File: src/rtl/arp_pkg.sv
// Shared types and constants for the ARP resolver: FSM states, cache entry layout,
// and small address-classification helpers.
package arp_pkg;

  localparam int unsigned IP_W  = 32;
  localparam int unsigned MAC_W = 48;

  localparam logic [MAC_W-1:0] BROADCAST_MAC = 48'hFFFF_FFFF_FFFF;
  localparam logic [15:0]      ETH_TYPE_ARP  = 16'h0806;

  typedef enum logic [2:0] {
    IDLE,
    LOOKUP,
    QUERY,
    WAIT_REPLY,
    RESPOND
  } arp_state_t;

  typedef struct packed {
    logic             valid;
    logic [IP_W-1:0]  ip;
    logic [MAC_W-1:0] mac;
  } arp_entry_t;

  // Limited broadcast or the directed broadcast of the local subnet.
  function automatic logic is_broadcast_ip(input logic [IP_W-1:0] ip,
                                           input logic [IP_W-1:0] mask);
    return (ip == '1) || ((ip | mask) == '1);
  endfunction

  // 0.0.0.0 and 255.255.255.255 are never valid ARP sender addresses.
  function automatic logic is_learnable_ip(input logic [IP_W-1:0] ip);
    return (ip != '0) && (ip != '1);
  endfunction

endpackage

File: src/rtl/arp_cache.sv
// Fully-associative IP->MAC cache: parallel lookup, learn/overwrite with a
// round-robin victim pointer, and a bulk clear.
module arp_cache
  import arp_pkg::*;
#(
  parameter int unsigned ENTRIES = 4
) (
  input  logic             clk,
  input  logic             reset,
  input  logic             clear,
  input  logic [IP_W-1:0]  lookup_ip,
  output logic             hit_c,
  output logic [MAC_W-1:0] hit_mac_c,
  input  logic             learn_valid,
  input  logic [IP_W-1:0]  learn_ip,
  input  logic [MAC_W-1:0] learn_mac
);

  localparam int unsigned IDX_W = (ENTRIES > 1) ? $clog2(ENTRIES) : 1;

  arp_entry_t       entries [ENTRIES];
  logic [IDX_W-1:0] victim;
  logic             learn_ok;
  logic             learn_match;
  logic [IDX_W-1:0] learn_idx;

  // Parallel compare against the stored entries (pre-write contents).
  always_comb begin : lookup
    hit_c     = 1'b0;
    hit_mac_c = '0;
    for (int i = 0; i < int'(ENTRIES); i++) begin
      if (!hit_c && entries[i].valid && (entries[i].ip == lookup_ip)) begin
        hit_c     = 1'b1;
        hit_mac_c = entries[i].mac;
      end
    end
  end

  // A clear empties the cache first, so a simultaneous learn lands in slot 0.
  always_comb begin : learn_select
    learn_ok    = learn_valid && is_learnable_ip(learn_ip);
    learn_match = 1'b0;
    learn_idx   = victim;
    if (clear) begin
      learn_idx = '0;
    end else begin
      for (int i = 0; i < int'(ENTRIES); i++) begin
        if (!learn_match && entries[i].valid && (entries[i].ip == learn_ip)) begin
          learn_match = 1'b1;
          learn_idx   = IDX_W'(i);
        end
      end
    end
  end

  always_ff @(posedge clk or negedge reset) begin : storage
    if (!reset) begin
      for (int i = 0; i < int'(ENTRIES); i++) begin
        entries[i] <= '0;
      end
      victim <= '0;
    end else begin
      if (clear) begin
        for (int i = 0; i < int'(ENTRIES); i++) begin
          entries[i].valid <= 1'b0;
        end
      end
      if (learn_ok) begin
        entries[learn_idx] <= '{valid: 1'b1, ip: learn_ip, mac: learn_mac};
      end
      if (clear) begin
        victim <= learn_ok ? IDX_W'(1) : '0;
      end else if (learn_ok && !learn_match) begin
        victim <= victim + IDX_W'(1);
      end
    end
  end

endmodule

File: src/rtl/arp_resolver.sv
// ARP resolution engine: next-hop selection, cache lookup, who-has query with
// timeout/retry, and a held response toward the IP transmit path.
module arp_resolver
  import arp_pkg::*;
#(
  parameter int unsigned CACHE_ENTRIES  = 4,
  parameter int unsigned TIMEOUT_CYCLES = 125000,
  parameter int unsigned RETRY_COUNT    = 2
) (
  input  logic             clk,
  input  logic             reset,
  input  logic [IP_W-1:0]  local_ip,
  input  logic [IP_W-1:0]  subnet_mask,
  input  logic [IP_W-1:0]  gateway_ip,
  input  logic             arp_req_valid,
  input  logic [IP_W-1:0]  arp_req_ip,
  output logic             arp_req_ready,
  output logic             arp_rsp_valid,
  output logic             arp_rsp_err,
  output logic [MAC_W-1:0] arp_rsp_mac,
  input  logic             arp_rsp_ready,
  output logic             query_valid,
  output logic [IP_W-1:0]  query_ip,
  input  logic             query_ready,
  input  logic             reply_valid,
  input  logic [IP_W-1:0]  reply_ip,
  input  logic [MAC_W-1:0] reply_mac,
  input  logic             cache_clear
);

  localparam int unsigned TMR_W = $clog2(TIMEOUT_CYCLES + 1);
  localparam int unsigned RTY_W = (RETRY_COUNT < 1) ? 1 : $clog2(RETRY_COUNT + 1);

  arp_state_t       state, state_d;
  logic [TMR_W-1:0] timer, timer_d;
  logic [RTY_W-1:0] retries, retries_d;
  logic [IP_W-1:0]  target_q, req_target;
  logic             req_bcast;
  logic             target_load_d;
  logic             rsp_load_d;
  logic [MAC_W-1:0] rsp_mac_d;
  logic             rsp_err_d;
  logic             rsp_valid_d;
  logic             reply_match;
  logic             cache_hit;
  logic [MAC_W-1:0] cache_mac;

  arp_cache #(
    .ENTRIES (CACHE_ENTRIES)
  ) u_cache (
    .clk         (clk),
    .reset       (reset),
    .clear       (cache_clear),
    .lookup_ip   (target_q),
    .hit_c       (cache_hit),
    .hit_mac_c   (cache_mac),
    .learn_valid (reply_valid),
    .learn_ip    (reply_ip),
    .learn_mac   (reply_mac)
  );

  // Off-subnet destinations resolve to the gateway.
  always_comb begin : target_select
    req_bcast  = is_broadcast_ip(arp_req_ip, subnet_mask);
    req_target = ((arp_req_ip & subnet_mask) != (local_ip & subnet_mask)) ? gateway_ip
                                                                          : arp_req_ip;
    reply_match = reply_valid && is_learnable_ip(reply_ip) && (reply_ip == target_q);
  end

  always_ff @(posedge clk or negedge reset) begin : state_reg
    if (!reset) begin
      state    <= IDLE;
      timer    <= '0;
      retries  <= '0;
      target_q <= '0;
    end else begin
      state   <= state_d;
      timer   <= timer_d;
      retries <= retries_d;
      if (target_load_d) begin
        target_q <= req_target;
      end
    end
  end

  always_comb begin : fsm_next
    state_d       = state;
    timer_d       = timer;
    retries_d     = retries;
    target_load_d = 1'b0;
    rsp_load_d    = 1'b0;
    rsp_mac_d     = '0;
    rsp_err_d     = 1'b0;
    // The response asserts one cycle after RESPOND is entered and drops on handshake.
    rsp_valid_d   = (state == RESPOND) && !(arp_rsp_valid && arp_rsp_ready);
    case (state)
      IDLE: begin
        if (arp_req_valid && arp_req_ready) begin
          target_load_d = 1'b1;
          if (req_bcast) begin
            state_d    = RESPOND;
            rsp_load_d = 1'b1;
            rsp_mac_d  = BROADCAST_MAC;
          end else begin
            state_d = LOOKUP;
          end
        end
      end
      LOOKUP: begin
        if (cache_hit) begin
          state_d    = RESPOND;
          rsp_load_d = 1'b1;
          rsp_mac_d  = cache_mac;
        end else begin
          state_d = QUERY;
        end
      end
      QUERY: begin
        if (query_valid && query_ready) begin
          state_d = WAIT_REPLY;
          timer_d = TMR_W'(TIMEOUT_CYCLES - 1);
        end
      end
      WAIT_REPLY: begin
        if (reply_match) begin
          state_d    = RESPOND;
          rsp_load_d = 1'b1;
          rsp_mac_d  = reply_mac;
        end else if (timer == '0) begin
          if (retries < RTY_W'(RETRY_COUNT)) begin
            retries_d = retries + RTY_W'(1);
            state_d   = QUERY;
          end else begin
            state_d    = RESPOND;
            rsp_load_d = 1'b1;
            rsp_err_d  = 1'b1;
          end
        end else begin
          timer_d = timer - TMR_W'(1);
        end
      end
      RESPOND: begin
        if (arp_rsp_valid && arp_rsp_ready) begin
          state_d = IDLE;
        end
      end
      default: state_d = IDLE;
    endcase
    if (state_d == IDLE) begin
      retries_d = '0;
    end
  end

  always_ff @(posedge clk or negedge reset) begin : out_reg
    if (!reset) begin
      arp_req_ready <= 1'b0;
      arp_rsp_valid <= 1'b0;
      arp_rsp_err   <= 1'b0;
      arp_rsp_mac   <= '0;
      query_valid   <= 1'b0;
      query_ip      <= '0;
    end else begin
      arp_req_ready <= (state_d == IDLE);
      arp_rsp_valid <= rsp_valid_d;
      query_valid   <= (state_d == QUERY);
      if (state_d == QUERY) begin
        query_ip <= target_q;
      end
      if (rsp_load_d) begin
        arp_rsp_mac <= rsp_mac_d;
        arp_rsp_err <= rsp_err_d;
      end
    end
  end

endmodule

File: config.mk
export PLATFORM = ihp-sg13g2
export DESIGN_NAME = arp_resolver
export DESIGN_NICKNAME = d
export VERILOG_FILES = /design/src/rtl/arp_pkg.sv /design/src/rtl/arp_cache.sv /design/src/rtl/arp_resolver.sv
export SDC_FILE = /design/constraint.sdc
export NUM_CORES = 1
export LEC_CHECK = 0
export ABC_AREA = 1
export BUFFER_PORTS_ARGS = -buffer_cell sg13g2_buf_1
export CAP_MARGIN = 40
export CORE_MARGIN = 20
export CORE_UTILIZATION = 35
export CTS_CLUSTER_DIAMETER = 200
export CTS_CLUSTER_SIZE = 8
export DETAILED_ROUTE_END_ITERATION = 7
export SYNTH_ARGS = -nofsm -noshare
export SYNTH_HDL_FRONTEND = slang
export SYNTH_SLANG_ARGS = --single-unit
File: constraint.sdc
create_clock -name clk -period 1.99 [get_ports clk]
set_clock_uncertainty 0.15 [all_clocks]
set_input_delay 0.398 -clock clk [delete_from_list [all_inputs] [get_ports clk]]
set_output_delay 0.398 -clock clk [all_outputs]
set_load 0.02 [all_outputs]
==> flow_metrics.env, run 1 <==
export IMPL_period_needed_ns=2.31
export IMPL_numPortBuffers=298
export IMPL_violations="max-fanout violations, negative setup slack"
export IMPL_n_antenna_cell=0
export IMPL_hold_class="in2reg"
export IMPL_rsz0062_at_grt="true"
export IMPL_dp_hpwl_um=152000
export IMPL_powerDensity_nw_per_um2=521
export IMPL_drv_fanout=1
export IMPL_die_area_um2=182000
export IMPL_top_register="u_cache.entries"
export IMPL_ys_ff_latch=464
export IMPL_worstSetupEndpointType="flip-flop"
export IMPL_nets=5697
export IMPL_place_congestion=0.679
export IMPL_fin_cells=5486
export IMPL_worstSetupStartpointType="flip-flop"
export IMPL_cts_path_max_buffers=3
export IMPL_outcome="finished with violations"
export IMPL_areaGrowthSynthToFinish_pct=47.1
export IMPL_drt_total_wl_um=191000
export IMPL_core_area_um2=148000
export IMPL_initial_core_util_pct=35.5
export IMPL_crit_type="reg2reg"
export IMPL_worstPathRequired_ns=2.05
export IMPL_fin_setup_tns_ns=-95.68
export IMPL_largest_reg_flops=324
export IMPL_reg_largest_list="u_cache.entries x324, arp_rsp_mac x48"
export IMPL_num_rows=101
export IMPL_grt_start_max_net_pins=17
export IMPL_syn_area_um2=52400
export IMPL_ys_flop_type="dfrbpq_1"
export IMPL_grt_pass1_vias=33468
export IMPL_cts_root_buf="buf_16"
export IMPL_syn_area_per_cell_um2=13.1
export IMPL_worst_pin_slew_ns=0.408
export IMPL_n_tap_cell=0
export IMPL_ios=299
export IMPL_setup_slack_ns=-0.322
export IMPL_maxSlewViolCount=0
export IMPL_cts_htree_levels=4
export IMPL_synth_distinct_cells=33
export IMPL_multi_input_area_um2=26600
export IMPL_p_leak_nw=5070
export IMPL_via_per_inst=6.44
export IMPL_preCtsSetupSlack_ns=-0.698
export IMPL_routedWlPerCell_um=34.8
export IMPL_postRouteAntennaNets=0
export IMPL_drc_errors=0
export IMPL_dp_cells=5279
export IMPL_clock_latency_ns=0.34
export IMPL_grt_overflow_total=0
export IMPL_cts_buffers=75
export IMPL_fillCellCount=8233
export IMPL_ir_drop_v=0.0208
export IMPL_vias=35325
export IMPL_seq_area_um2=22800
export IMPL_die_y_um=427
export IMPL_path_clk_slew_ns=0.03
export IMPL_antenna_found_initial=0
export IMPL_yosysSeqAreaShare_pct=43.4
export IMPL_grt_pass1_wl_um=264000
export IMPL_maxSlewHeadroom_pct=83.7
export IMPL_die_x_um=427
export IMPL_drive_above_1_share_pct=23.4
export IMPL_hold_buffers=0
export IMPL_gr_usage_all_layers_pct=12.8
export IMPL_ys_warn_count=1
export IMPL_synth_cells=3991
export IMPL_maxCapViolCount=0
export IMPL_setup_viol=429
export IMPL_cts_sinks=464
export IMPL_fin_crit_sh_pct=116
export IMPL_drt_iter0_markers=3248
export IMPL_fmax_mhz=432
export IMPL_arrival_ns=2.37
export IMPL_dr_pass1_iters=5
export IMPL_cts_tree="built"
export IMPL_hold_viol=0
export IMPL_critPathMaxFanout=8
export IMPL_syn_nets=4206
==> synthesized netlist by cell type (58+ instances only) <==
cell / count / share of area (%)
nand2_1: 1026 / 14
dfrbpq_1: 464 / 43
inv_1: 398 / 4.1
nand3_1: 360 / 6.2
o21ai_1: 321 / 5.6
nor2_1: 242 / 3.4
buf_1: 201 / 2.8
nand4_1: 142 / 2.9
a21oi_1: 134 / 2.3
nor3_1: 108 / 1.9
buf_2: 107 / 1.9
xnor2_1: 94 / 2.6
nor4_1: 85 / 1.8
a22oi_1: 75 / 1.6
nand2b_1: 58 / 1.0
==> stage by stage <==
stage               util (%)  instance area [um2]  power [mW]  hold slack [ns]
floorplan                  -                53800        23.1            0.115
global route            52.3                77100        41.4           0.0226
CTS                     49.2                72500        38.8           0.0282
global placement        44.3                65400        29.1            0.125
finish                  52.3                77100        40.2            0.127
detailed placement      44.4                65500        29.3            0.127
==> kinds of logic (layout without fill, tap and decap cells) <==
| kind of cell | count (synthesis) | count (layout) | share of synthesized area (%) |
|---|---|---|---|
| flops | 464 | 464 | 43.4 |
| simple gates | 2120 | 2120 | 33.5 |
| compound gates | 556 | 556 | 10.1 |
| buf+inv | 732 | 2227 | 9.77 |
| xor+xnor | 119 | 119 | 3.30 |
==> placed cells by master, fill, tap and decap left out, types with 11 or more instances in the layout <==
| master | instances |
|---|---|
| a21oi_1 | 120 |
| a21oi_2 | 14 |
| a221oi_1 | 16 |
| a22oi_1 | 75 |
| and2_1 | 11 |
| buf_1 | 1164 |
| buf_16 | 205 |
| buf_2 | 172 |
| buf_4 | 71 |
| buf_8 | 212 |
| dfrbpq_1 | 434 |
| dfrbpq_2 | 30 |
| inv_1 | 356 |
| inv_2 | 30 |
| inv_4 | 14 |
| nand2_1 | 562 |
| nand2_2 | 486 |
| nand2b_1 | 58 |
| nand3_1 | 360 |
| nand3b_1 | 23 |
| nand4_1 | 142 |
| nor2_1 | 232 |
| nor2_2 | 12 |
| nor2b_1 | 19 |
| nor3_1 | 98 |
| nor3_2 | 12 |
| nor4_1 | 68 |
| nor4_2 | 17 |
| o21ai_1 | 321 |
| xnor2_1 | 94 |
| xor2_1 | 25 |
==> where the power goes <==
group / switching [mW] / internal (mW)
registers: 1.42 / 16.1
logic: 7.83 / 5.83
clock network: 3.04 / 5.91
==> routing by layer <==
layer	global-route usage [%]	vias up	wire length (um)
Metal4	2.05	248	20800
Metal5	0.292	-	2680
Metal2	28.8	16205	84600
Metal1	-	16492	-
Metal3	20.8	2380	82600
==> what timing repair did <==
action,in CTS,in global routing
resized for setup,385,604
setup endpoints to repair,419,433
pin swaps,53,78
setup buffers,99,63
endpoints found under the hold margin,0,0
==> area by class of cell <==
cell class,count,share of cell area (%)
Clock buffer,81,4.76
Sequential cell,464,29.5
Timing Repair Buffer,1743,28.1
Multi-Input combinational cell,2795,34.5
Inverter,403,3.06
==> worst paths after layout <==
kind | end | startpoint | depth (start not counted) | slack [ns]
min | u_cache.entries[126]$_DFFE_PN0P_ | reply_mac[45] | 3 | 0.13
max in group asynchronous | u_cache.entries[280]$_DFFE_PN0P_ | reset | 5 | 0.65
min in group asynchronous | u_cache.entries[188]$_DFFE_PN0P_ | reset | 2 | 0.53
max reg2reg | u_cache.entries[163]$_DFFE_PN0P_ | u_cache.entries[234]$_DFFE_PN0P_ | 17 | -0.32
min reg2reg | arp_rsp_mac[20]$_DFFE_PN0P_ | arp_rsp_mac[20]$_DFFE_PN0P_ | 2 | 0.13
max | u_cache.entries[163]$_DFFE_PN0P_ | u_cache.entries[234]$_DFFE_PN0P_ | 17 | -0.32
==> worst max-delay path: stages (launching register included) <==
cell and delay, ns:
dfrbpq_1 0.23, xnor2_1 0.22, nand4_1 0.17, nor4_1 0.19
nand3_1 0.18, buf_4 0.13, nand2_2 0.05, inv_2 0.03
and2_2 0.09, buf_2 0.08, nor2b_2 0.05, nand2_2 0.12
buf_8 0.12, buf_16 0.08, buf_16 0.08, buf_16 0.07
buf_1 0.07, o21ai_1 0.09
(Power assumes the default switching activity.)
==> inputs of run 2 (changes only) <==
--- a/config.mk
+++ b/config.mk
@@ -8,11 +8,16 @@
 export ABC_AREA = 1
 export BUFFER_PORTS_ARGS = -buffer_cell sg13g2_buf_1
 export CAP_MARGIN = 40
+export CELL_PAD_IN_SITES_DETAIL_PLACEMENT = 2
+export CELL_PAD_IN_SITES_GLOBAL_PLACEMENT = 2
 export CORE_MARGIN = 20
-export CORE_UTILIZATION = 35
+export CORE_UTILIZATION = 34
 export CTS_CLUSTER_DIAMETER = 200
 export CTS_CLUSTER_SIZE = 8
 export DETAILED_ROUTE_END_ITERATION = 7
+export PLACE_DENSITY_LB_ADDON = 0.1
+export SETUP_SLACK_MARGIN = 0.15
 export SYNTH_ARGS = -nofsm -noshare
 export SYNTH_HDL_FRONTEND = slang
 export SYNTH_SLANG_ARGS = --single-unit
+export TNS_END_PERCENT = 30
==> run 2 against run 1 <==
Compared with the run above:
- the run still ends with max-fanout violations, negative setup slack unresolved
- cell count increased by 1.8%
- first-iteration DRC count decreased by 25%
- die area increased by 2.7%
- power increased by 6.4%
- combinational power increased by 15%
- via count increased by 0.49%
- non-clock buffer count increased by 98
- wire length increased by 22%
- highest routed layer unchanged
==> flow_metrics.env, run 2 (same netlist as run 1, synthesis figures left out) <==
export IMPL_outcome="finished with violations"
export IMPL_violations="max-fanout violations, negative setup slack"
export IMPL_maxSlewHeadroom_pct=85.0
export IMPL_die_area_um2=187000
export IMPL_fin_cells=5584
export IMPL_cts_htree_levels=4
export IMPL_fin_setup_tns_ns=-205.79
export IMPL_reg_largest_list="u_cache.entries x324, arp_rsp_mac x48"
export IMPL_total_power_mw=42.7
export IMPL_grt_pass1_wl_um=313000
export IMPL_vias=35497
export IMPL_worst_pin_slew_ns=0.377
export IMPL_die_y_um=433
export IMPL_crit_family="simple AND/OR/NAND/NOR gates"
export IMPL_use_metal4_pct=0.737
export IMPL_core_area_um2=153000
export IMPL_final_common_cell="buf_1"
export IMPL_drive_above_1_share_pct=22.5
export IMPL_crit_path_top_delay_cell="nand4_1"
export IMPL_postRouteAntennaNets=0
export IMPL_gr_usage_all_layers_pct=15.0
export IMPL_layout_common_cells="1,177 x buf_1, 701 x nand2_1, 420 x dfrbpq_1"
export IMPL_die_x_um=433
export IMPL_place_congestion=0.609
export IMPL_arrival_ns=2.74
export IMPL_cts_root_buf="buf_16"
export IMPL_cts_sinks=464
export IMPL_use_metal3_pct=25.5
export IMPL_crit_type="in2reg"
export IMPL_maxCapViolCount=0
export IMPL_clock_latency_ns=0.36
export IMPL_dp_hpwl_um=183000
export IMPL_setup_slack_ns=-0.667
export IMPL_worstSetupEndpointType="flip-flop"
export IMPL_cts_buffers=75
export IMPL_hold_viol=0
export IMPL_hold_class="reg2reg"
export IMPL_antenna_found_initial=1
export IMPL_num_rows=103
export IMPL_via_per_inst=6.36
export IMPL_n_antenna_cell=0
export IMPL_areaGrowthSynthToFinish_pct=47.3
export IMPL_path_clk_slew_ns=0.02
export IMPL_use_metal2_pct=34.6
export IMPL_grt_start_max_net_pins=17
export IMPL_nets=5795
export IMPL_dp_cells=5373
export IMPL_fillCellCount=9937
export IMPL_worstSetupStartpointType="input port"
export IMPL_crit_cells=22
export IMPL_rsz0062_at_grt="true"
export IMPL_largest_reg_flops=324
export IMPL_powerDensity_nw_per_um2=553
export IMPL_critPathMostFrequentCell="buf_1"
export IMPL_whs_ns=0.129
export IMPL_critPathMaxFanout=4
export IMPL_cts_tree="built"
export IMPL_grt_overflow_total=0
export IMPL_period_needed_ns=2.66
export IMPL_seq_area_um2=22800
export IMPL_fmax_mhz=376
export IMPL_holdPathStages=2
export IMPL_maxSlewViolCount=0
export IMPL_dr_pass1_iters=5
export IMPL_drt_total_wl_um=232000
export IMPL_worstPathRequired_ns=2.07
export IMPL_slowest_delay_ns=0.24
export IMPL_routedWlPerCell_um=41.6
export IMPL_numPortBuffers=298
export IMPL_setup_viol=431
export IMPL_multi_input_area_um2=26200
export IMPL_drv_fanout=1
export IMPL_drt_iter0_markers=2438
export IMPL_top_register="u_cache.entries"
export IMPL_crit_buf_inv=12
export IMPL_worstPathCellList="buf_1 -> buf_4 -> buf_8 -> xnor2_1 -> nand4_1 -> nor3_1 -> nand4_1 -> nand3b_1 -> buf_1 -> buf_1 -> buf_1 -> buf_1 -> buf_1 -> buf_1 -> buf_1 -> buf_1 -> buf_1 -> nand2_1 -> nor3_2 -> nand3_1 -> nand2_1 -> nor2_1"
export IMPL_reg2regPathDepth=20
export IMPL_n_tap_cell=0
export IMPL_grt_pass1_vias=36137
export IMPL_initial_core_util_pct=34.3
export IMPL_fin_crit_sh_pct=134
export IMPL_cts_path_max_buffers=3
export IMPL_ir_drop_v=0.0492
export IMPL_ios=299
export IMPL_p_leak_nw=5220
export IMPL_drc_errors=0
export IMPL_grt_busiest_layer="Metal2"
## run 2: cell types whose count changed in the layout (fill, tap and decap cells not counted), moves of 13 or more
cell           delta
buf_1            +13
buf_16           -25
buf_2            +46
buf_4            +37
dfrbpq_1         -14
dfrbpq_2         +14
dlygate4sd3_1    +16
inv_1            -17
inv_2            +20
nand2_1         +139
nand2_2         -139
## run 2: area by class of cell
class	count	share of cell area, %
Multi-Input combinational cell	2795	34.0
Sequential cell	464	29.5
Timing Repair Buffer	1841	28.6
Clock buffer	81	4.76
Inverter	403	3.09
## run 2: worst register-to-register path: stages, from the launching register on
cell      delay [ns]
dfrbpq_1        0.23
buf_8           0.11
xnor2_1         0.14
nand4_1         0.24
nor3_1          0.23
nand4_1         0.16
nand3b_1        0.19
buf_1           0.11
buf_1           0.08
buf_1           0.09
buf_1           0.09
buf_1           0.07
buf_1           0.07
buf_1           0.07
buf_1           0.08
buf_1           0.08
nand2_1         0.04
nor3_2          0.07
nand3_1         0.06
nand2_1         0.07
nor2_1          0.05
## run 2: worst paths after layout
| check | slack, ns | start | to |
|---|---|---|---|
| max | -0.67 | reply_ip[7] | u_cache.victim[1]$_DFFE_PN0P_ |
| min | 0.13 | arp_rsp_mac[14]$_DFFE_PN0P_ | arp_rsp_mac[14]$_DFFE_PN0P_ |
| max reg2reg | -0.60 | u_cache.entries[78]$_DFFE_PN0P_ | u_cache.victim[1]$_DFFE_PN0P_ |
| min reg2reg | 0.13 | arp_rsp_mac[14]$_DFFE_PN0P_ | arp_rsp_mac[14]$_DFFE_PN0P_ |
| max in group asynchronous | 0.80 | reset | u_cache.entries[238]$_DFFE_PN0P_ |
| min in group asynchronous | 0.31 | reset | u_cache.entries[43]$_DFFE_PN0P_ |
## run 2: report_power, final
group	internal [mW]	switching (mW)	total (mW)
sequential	16.2	1.58	17.7
combinational	6.93	8.89	15.8
clock	5.91	3.25	9.17
## run 2: what timing repair did
action / 4_1_cts / 5_1_grt
setup buffers: 69 / 45
gates resized for setup: 431 / 345
pin swaps: 75 / 42
hold endpoints to repair: 0 / 29
endpoints found under the setup margin: 431 / 445
hold buffers: 0 / 16
## run 2: routing by layer
metal / wire length (um) / vias to the layer above
Metal1: - / 16697
Metal2: 113000 / 17338
Metal3: 106000 / 1394
Metal4: 12900 / 68
Metal5: 958 / -
## run 2: stage by stage
step           area [um2]  setup WS [ns]  utilization (%)
2_1_floorplan       54100        -0.0184                -
5_1_grt             77200         -0.777             50.6
6_report            77200         -0.667             50.6
3_5_place_dp        67200          -1.11             44.0
3_3_place_gp        67200         -0.721             44.0
4_1_cts             74000         -0.252             48.4
==> inputs of run 3 (changes only) <==
--- a/config.mk
+++ b/config.mk
@@ -5,13 +5,12 @@
 export SDC_FILE = /design/constraint.sdc
 export NUM_CORES = 1
 export LEC_CHECK = 0
-export ABC_AREA = 1
 export BUFFER_PORTS_ARGS = -buffer_cell sg13g2_buf_1
 export CAP_MARGIN = 40
 export CELL_PAD_IN_SITES_DETAIL_PLACEMENT = 2
 export CELL_PAD_IN_SITES_GLOBAL_PLACEMENT = 2
 export CORE_MARGIN = 20
-export CORE_UTILIZATION = 34
+export CORE_UTILIZATION = 35
 export CTS_CLUSTER_DIAMETER = 200
 export CTS_CLUSTER_SIZE = 8
 export DETAILED_ROUTE_END_ITERATION = 7
==> constraint.sdc (replaced) <==
create_clock -name clk -period 2.8 [get_ports clk]
set_clock_uncertainty 0.15 [all_clocks]
set_input_delay 0.56 -clock clk [delete_from_list [all_inputs] [get_ports clk]]
set_output_delay 0.56 -clock clk [all_outputs]
set_load 0.02 [all_outputs]
==> run 3 against run 2 <==
Compared with the run above:
- the flow finishes with violations (max-fanout violations)
- setup slack improved by 0.86 ns
- sequential cell count unchanged
- critical path depth decreased by 7
- die area decreased by 11%
- wire length decreased by 38%
- register-to-register slack improved by 0.83 ns
- clock power decreased by 30%
- non-clock buffer count decreased by 1048
- power decreased by 43%
- utilization decreased by 9.0 points
- synthesized cell count decreased by 38%
- largest cell class is now registers
==> flow_metrics.env, run 3 <==
export IMPL_outcome="finished with violations"
export IMPL_violations="max-fanout violations"
export IMPL_ys_ff_latch=464
export IMPL_min_from="arp_rsp_mac[18]$_DFFE_PN0P_"
export IMPL_dp_hpwl_um=116000
export IMPL_n_tap_cell=0
export IMPL_die_x_um=409
export IMPL_dr_wl_metal4_um=3060
export IMPL_path_clk_slew_ns=0.02
export IMPL_drive_above_1_share_pct=10.5
export IMPL_setup_viol=0
export IMPL_dp_cells=2955
export IMPL_fin_crit_sh_pct=93.1
export IMPL_worstSetupEndpointType="flip-flop"
export IMPL_maxSlewViolCount=0
export IMPL_ir_drop_v=0.00889
export IMPL_synth_most_common_cell="dfrbpq_1"
export IMPL_drv_fanout=1
export IMPL_numPortBuffers=298
export IMPL_synth_top_cell_area_share_pct=47.7
export IMPL_reg2regPathDepth=9
export IMPL_timing_rr_start="target_q[1]$_DFFE_PN0P_"
export IMPL_largest_reg_flops=324
export IMPL_synth_distinct_cells=35
export IMPL_areaGrowthSynthToFinish_pct=16.7
export IMPL_final_util_pct=41.6
export IMPL_crit_path_top_delay_cell="nand4_1"
export IMPL_arrival_ns=2.66
export IMPL_n_antenna_cell=0
export IMPL_core_area_um2=134000
export IMPL_worstPathRequired_ns=2.86
export IMPL_hold_buffers=0
export IMPL_cts_htree_levels=4
export IMPL_critPathMaxFanout=8
export IMPL_yosys_top_cells_area="dfrbpq_1 48%, mux2_1 15%, xnor2_1 6.2%, nand4_1 3.9%, xor2_1 3.1%"
export IMPL_drt_total_wl_um=143000
export IMPL_worst_pin_slew_ns=0.516
export IMPL_routedWlPerCell_um=47.0
export IMPL_fillCellCount=8466
export IMPL_worstSetupStartpointType="input port"
export IMPL_final_common_cell="buf_1"
export IMPL_fmax_mhz=384
export IMPL_yosysSeqAreaShare_pct=47.7
export IMPL_layout_common_cells="576 x buf_1, 461 x dfrbpq_1, 384 x mux2_1"
export IMPL_drc_errors=0
export IMPL_nets=3254
export IMPL_reg_largest_list="u_cache.entries x324, arp_rsp_mac x48"
export IMPL_hold_end="arp_rsp_mac[18]$_DFFE_PN0P_"
export IMPL_holdPathStages=2
export IMPL_cts_buffers=75
export IMPL_powerDensity_nw_per_um2=435
export IMPL_grt_overflow_total=0
export IMPL_postRouteAntennaNets=0
export IMPL_grt_pass1_vias=22981
export IMPL_ys_flop_type="dfrbpq_1"
export IMPL_maxSlewHeadroom_pct=79.4
export IMPL_syn_area_um2=47700
export IMPL_top_register="u_cache.entries"
export IMPL_die_y_um=409
export IMPL_maxCapViolCount=0
export IMPL_maxUsedRoutingLayer="Metal5"
export IMPL_ys_warn_count=1
export IMPL_die_area_um2=167000
export IMPL_p_leak_nw=5220
export IMPL_place_congestion=0.565
export IMPL_syn_area_per_cell_um2=19.4
export IMPL_num_rows=96
export IMPL_synth_cells=2460
export IMPL_gr_usage_all_layers_pct=11.0
export IMPL_dr_pass1_iters=5
export IMPL_drt_iter0_markers=1038
export IMPL_cts_root_buf="buf_16"
export IMPL_slowest_delay_ns=0.35
export IMPL_ios=299
export IMPL_clock_latency_ns=0.34
export IMPL_period_needed_ns=2.61
export IMPL_crit_type="in2reg"
export IMPL_grt_pass1_wl_um=202000
export IMPL_wl_metal2_um=77100
export IMPL_multi_input_area_um2=20700
export IMPL_reg2reg_setup_slack_ns=0.23
export IMPL_seq_area_um2=22700
export IMPL_yosys_area_top_type="dfrbpq_1"
export IMPL_synth_common_cells="464 x dfrbpq_1, 384 x mux2_1, 205 x xnor2_1, 171 x nand4_1, 138 x a21oi_1"
export IMPL_hold_viol=0
export IMPL_critPathMostFrequentCell="buf_2"
export IMPL_rsz0062_at_grt="true"
export IMPL_vias=20894
export IMPL_fin_cells=3043
export IMPL_cts_tree="built"
export IMPL_antenna_found_initial=1
export IMPL_worstPathCellList="buf_2 -> buf_1 -> xnor2_1 -> nand4_1 -> nor4_2 -> buf_2 -> buf_1 -> and4_1 -> nor3_2 -> o21ai_1 -> buf_8 -> buf_2 -> buf_8 -> nor2_1 -> a21oi_1"
export IMPL_initial_core_util_pct=35.6
export IMPL_hold_class="reg2reg"
export IMPL_via_per_inst=6.87
export IMPL_worstReg2RegEnd="arp_rsp_mac[6]$_DFFE_PN0P_"
export IMPL_syn_nets=2675
export IMPL_metal3_length_um=62800
export IMPL_cts_path_max_buffers=3
export IMPL_cts_sinks=464
export IMPL_grt_start_max_net_pins=17
==> run 3: cell types whose count changed in the layout (fill, tap and decap cells not counted), sizes merged, moves of 85 or more <==
cell and change:
buf -1032, nand2 -1021, mux2 +384, inv -303, o21ai -299, nand3 -285
nor2 -129, xnor2 +111, nor3 -85
==> run 3: worst max-delay path, delay by kind of cell <==
family / cells / cell delay [ns]
buffers and inverters: 7 / 0.89
and+or+nand+nor: 5 / 0.88
AOI/OAI and AO/OA: 2 / 0.14
xor gates and xnor gates: 1 / 0.18
==> run 3: cell type report <==
type                            instances  share of cell area (%)
Inverter                              100                   0.982
Clock buffer                           81                    6.61
Timing Repair Buffer                  793                    14.3
Sequential cell                       464                    40.9
Multi-Input combinational cell       1605                    37.3
==> run 3: per-stage QoR <==
stage                     power, mW  setup WS, ns  hold slack [ns]  area [um2]  TNS (ns)
after detailed placement       17.8        -0.215            0.144       51800    -42.78
after global placement         17.7        -0.182            0.141       51800    -33.59
after floorplan                15.6         0.475            0.121       47700         0
after global routing           25.1         0.125            0.169       55600         0
final                          24.2         0.194            0.152       55600         0
after CTS                      24.2         0.189            0.153       55500         0
==> run 3: cells by family (layout without fill, tap and decap cells) <==
logic type,Yosys count,count (layout),synth area share (%)
simple gates,599,599,12.2
flops,464,464,47.7
buf+inv,391,974,8.85
mux,384,384,14.6
compound gates,316,316,7.33
xor+xnor,306,306,9.32
==> run 3: what timing repair did <==
action | in CTS | in global routing
pin swaps | 2 | 9
setup buffers | 2 | 5
endpoints found under the hold margin | 0 | 0
gates resized for setup | 2 | 17
setup endpoints to repair | 23 | 234
==> run 3: where the power goes <==
| part | internal (mW) | switching [mW] |
|---|---|---|
| registers | 11.4 | 1.44 |
| clock network | 4.20 | 2.17 |
| logic | 2.44 | 2.59 |
==> run 3: how the worst max path moves through the flow <==
stage | endpoint | cells past startpoint | slack, ns | startpoint
6_report | arp_rsp_mac[12]$_DFFE_PN0P_ | 15 | 0.19 | reply_ip[18]
5_1_grt | u_cache.entries[122]$_DFFE_PN0P_ | 12 | 0.12 | reply_ip[10]
4_1_cts | query_ip[8]$_DFFE_PN0P_ | 14 | 0.19 | reply_ip[13]
3_5_place_dp | query_ip[23]$_DFFE_PN0P_ | 14 | -0.22 | reply_ip[18]
3_3_place_gp | query_ip[31]$_DFFE_PN0P_ | 14 | -0.18 | reply_ip[18]
2_1_floorplan | u_cache.entries[100]$_DFFE_PN0P_ | 13 | 0.48 | reply_ip[24]
==> run 3: layer usage <==
metal / track usage, % / vias to the layer above
Metal5: 0 / -
Metal4: 0.301 / 9
Metal3: 17.5 / 333
Metal2: 27.0 / 10369
Metal1: - / 10183
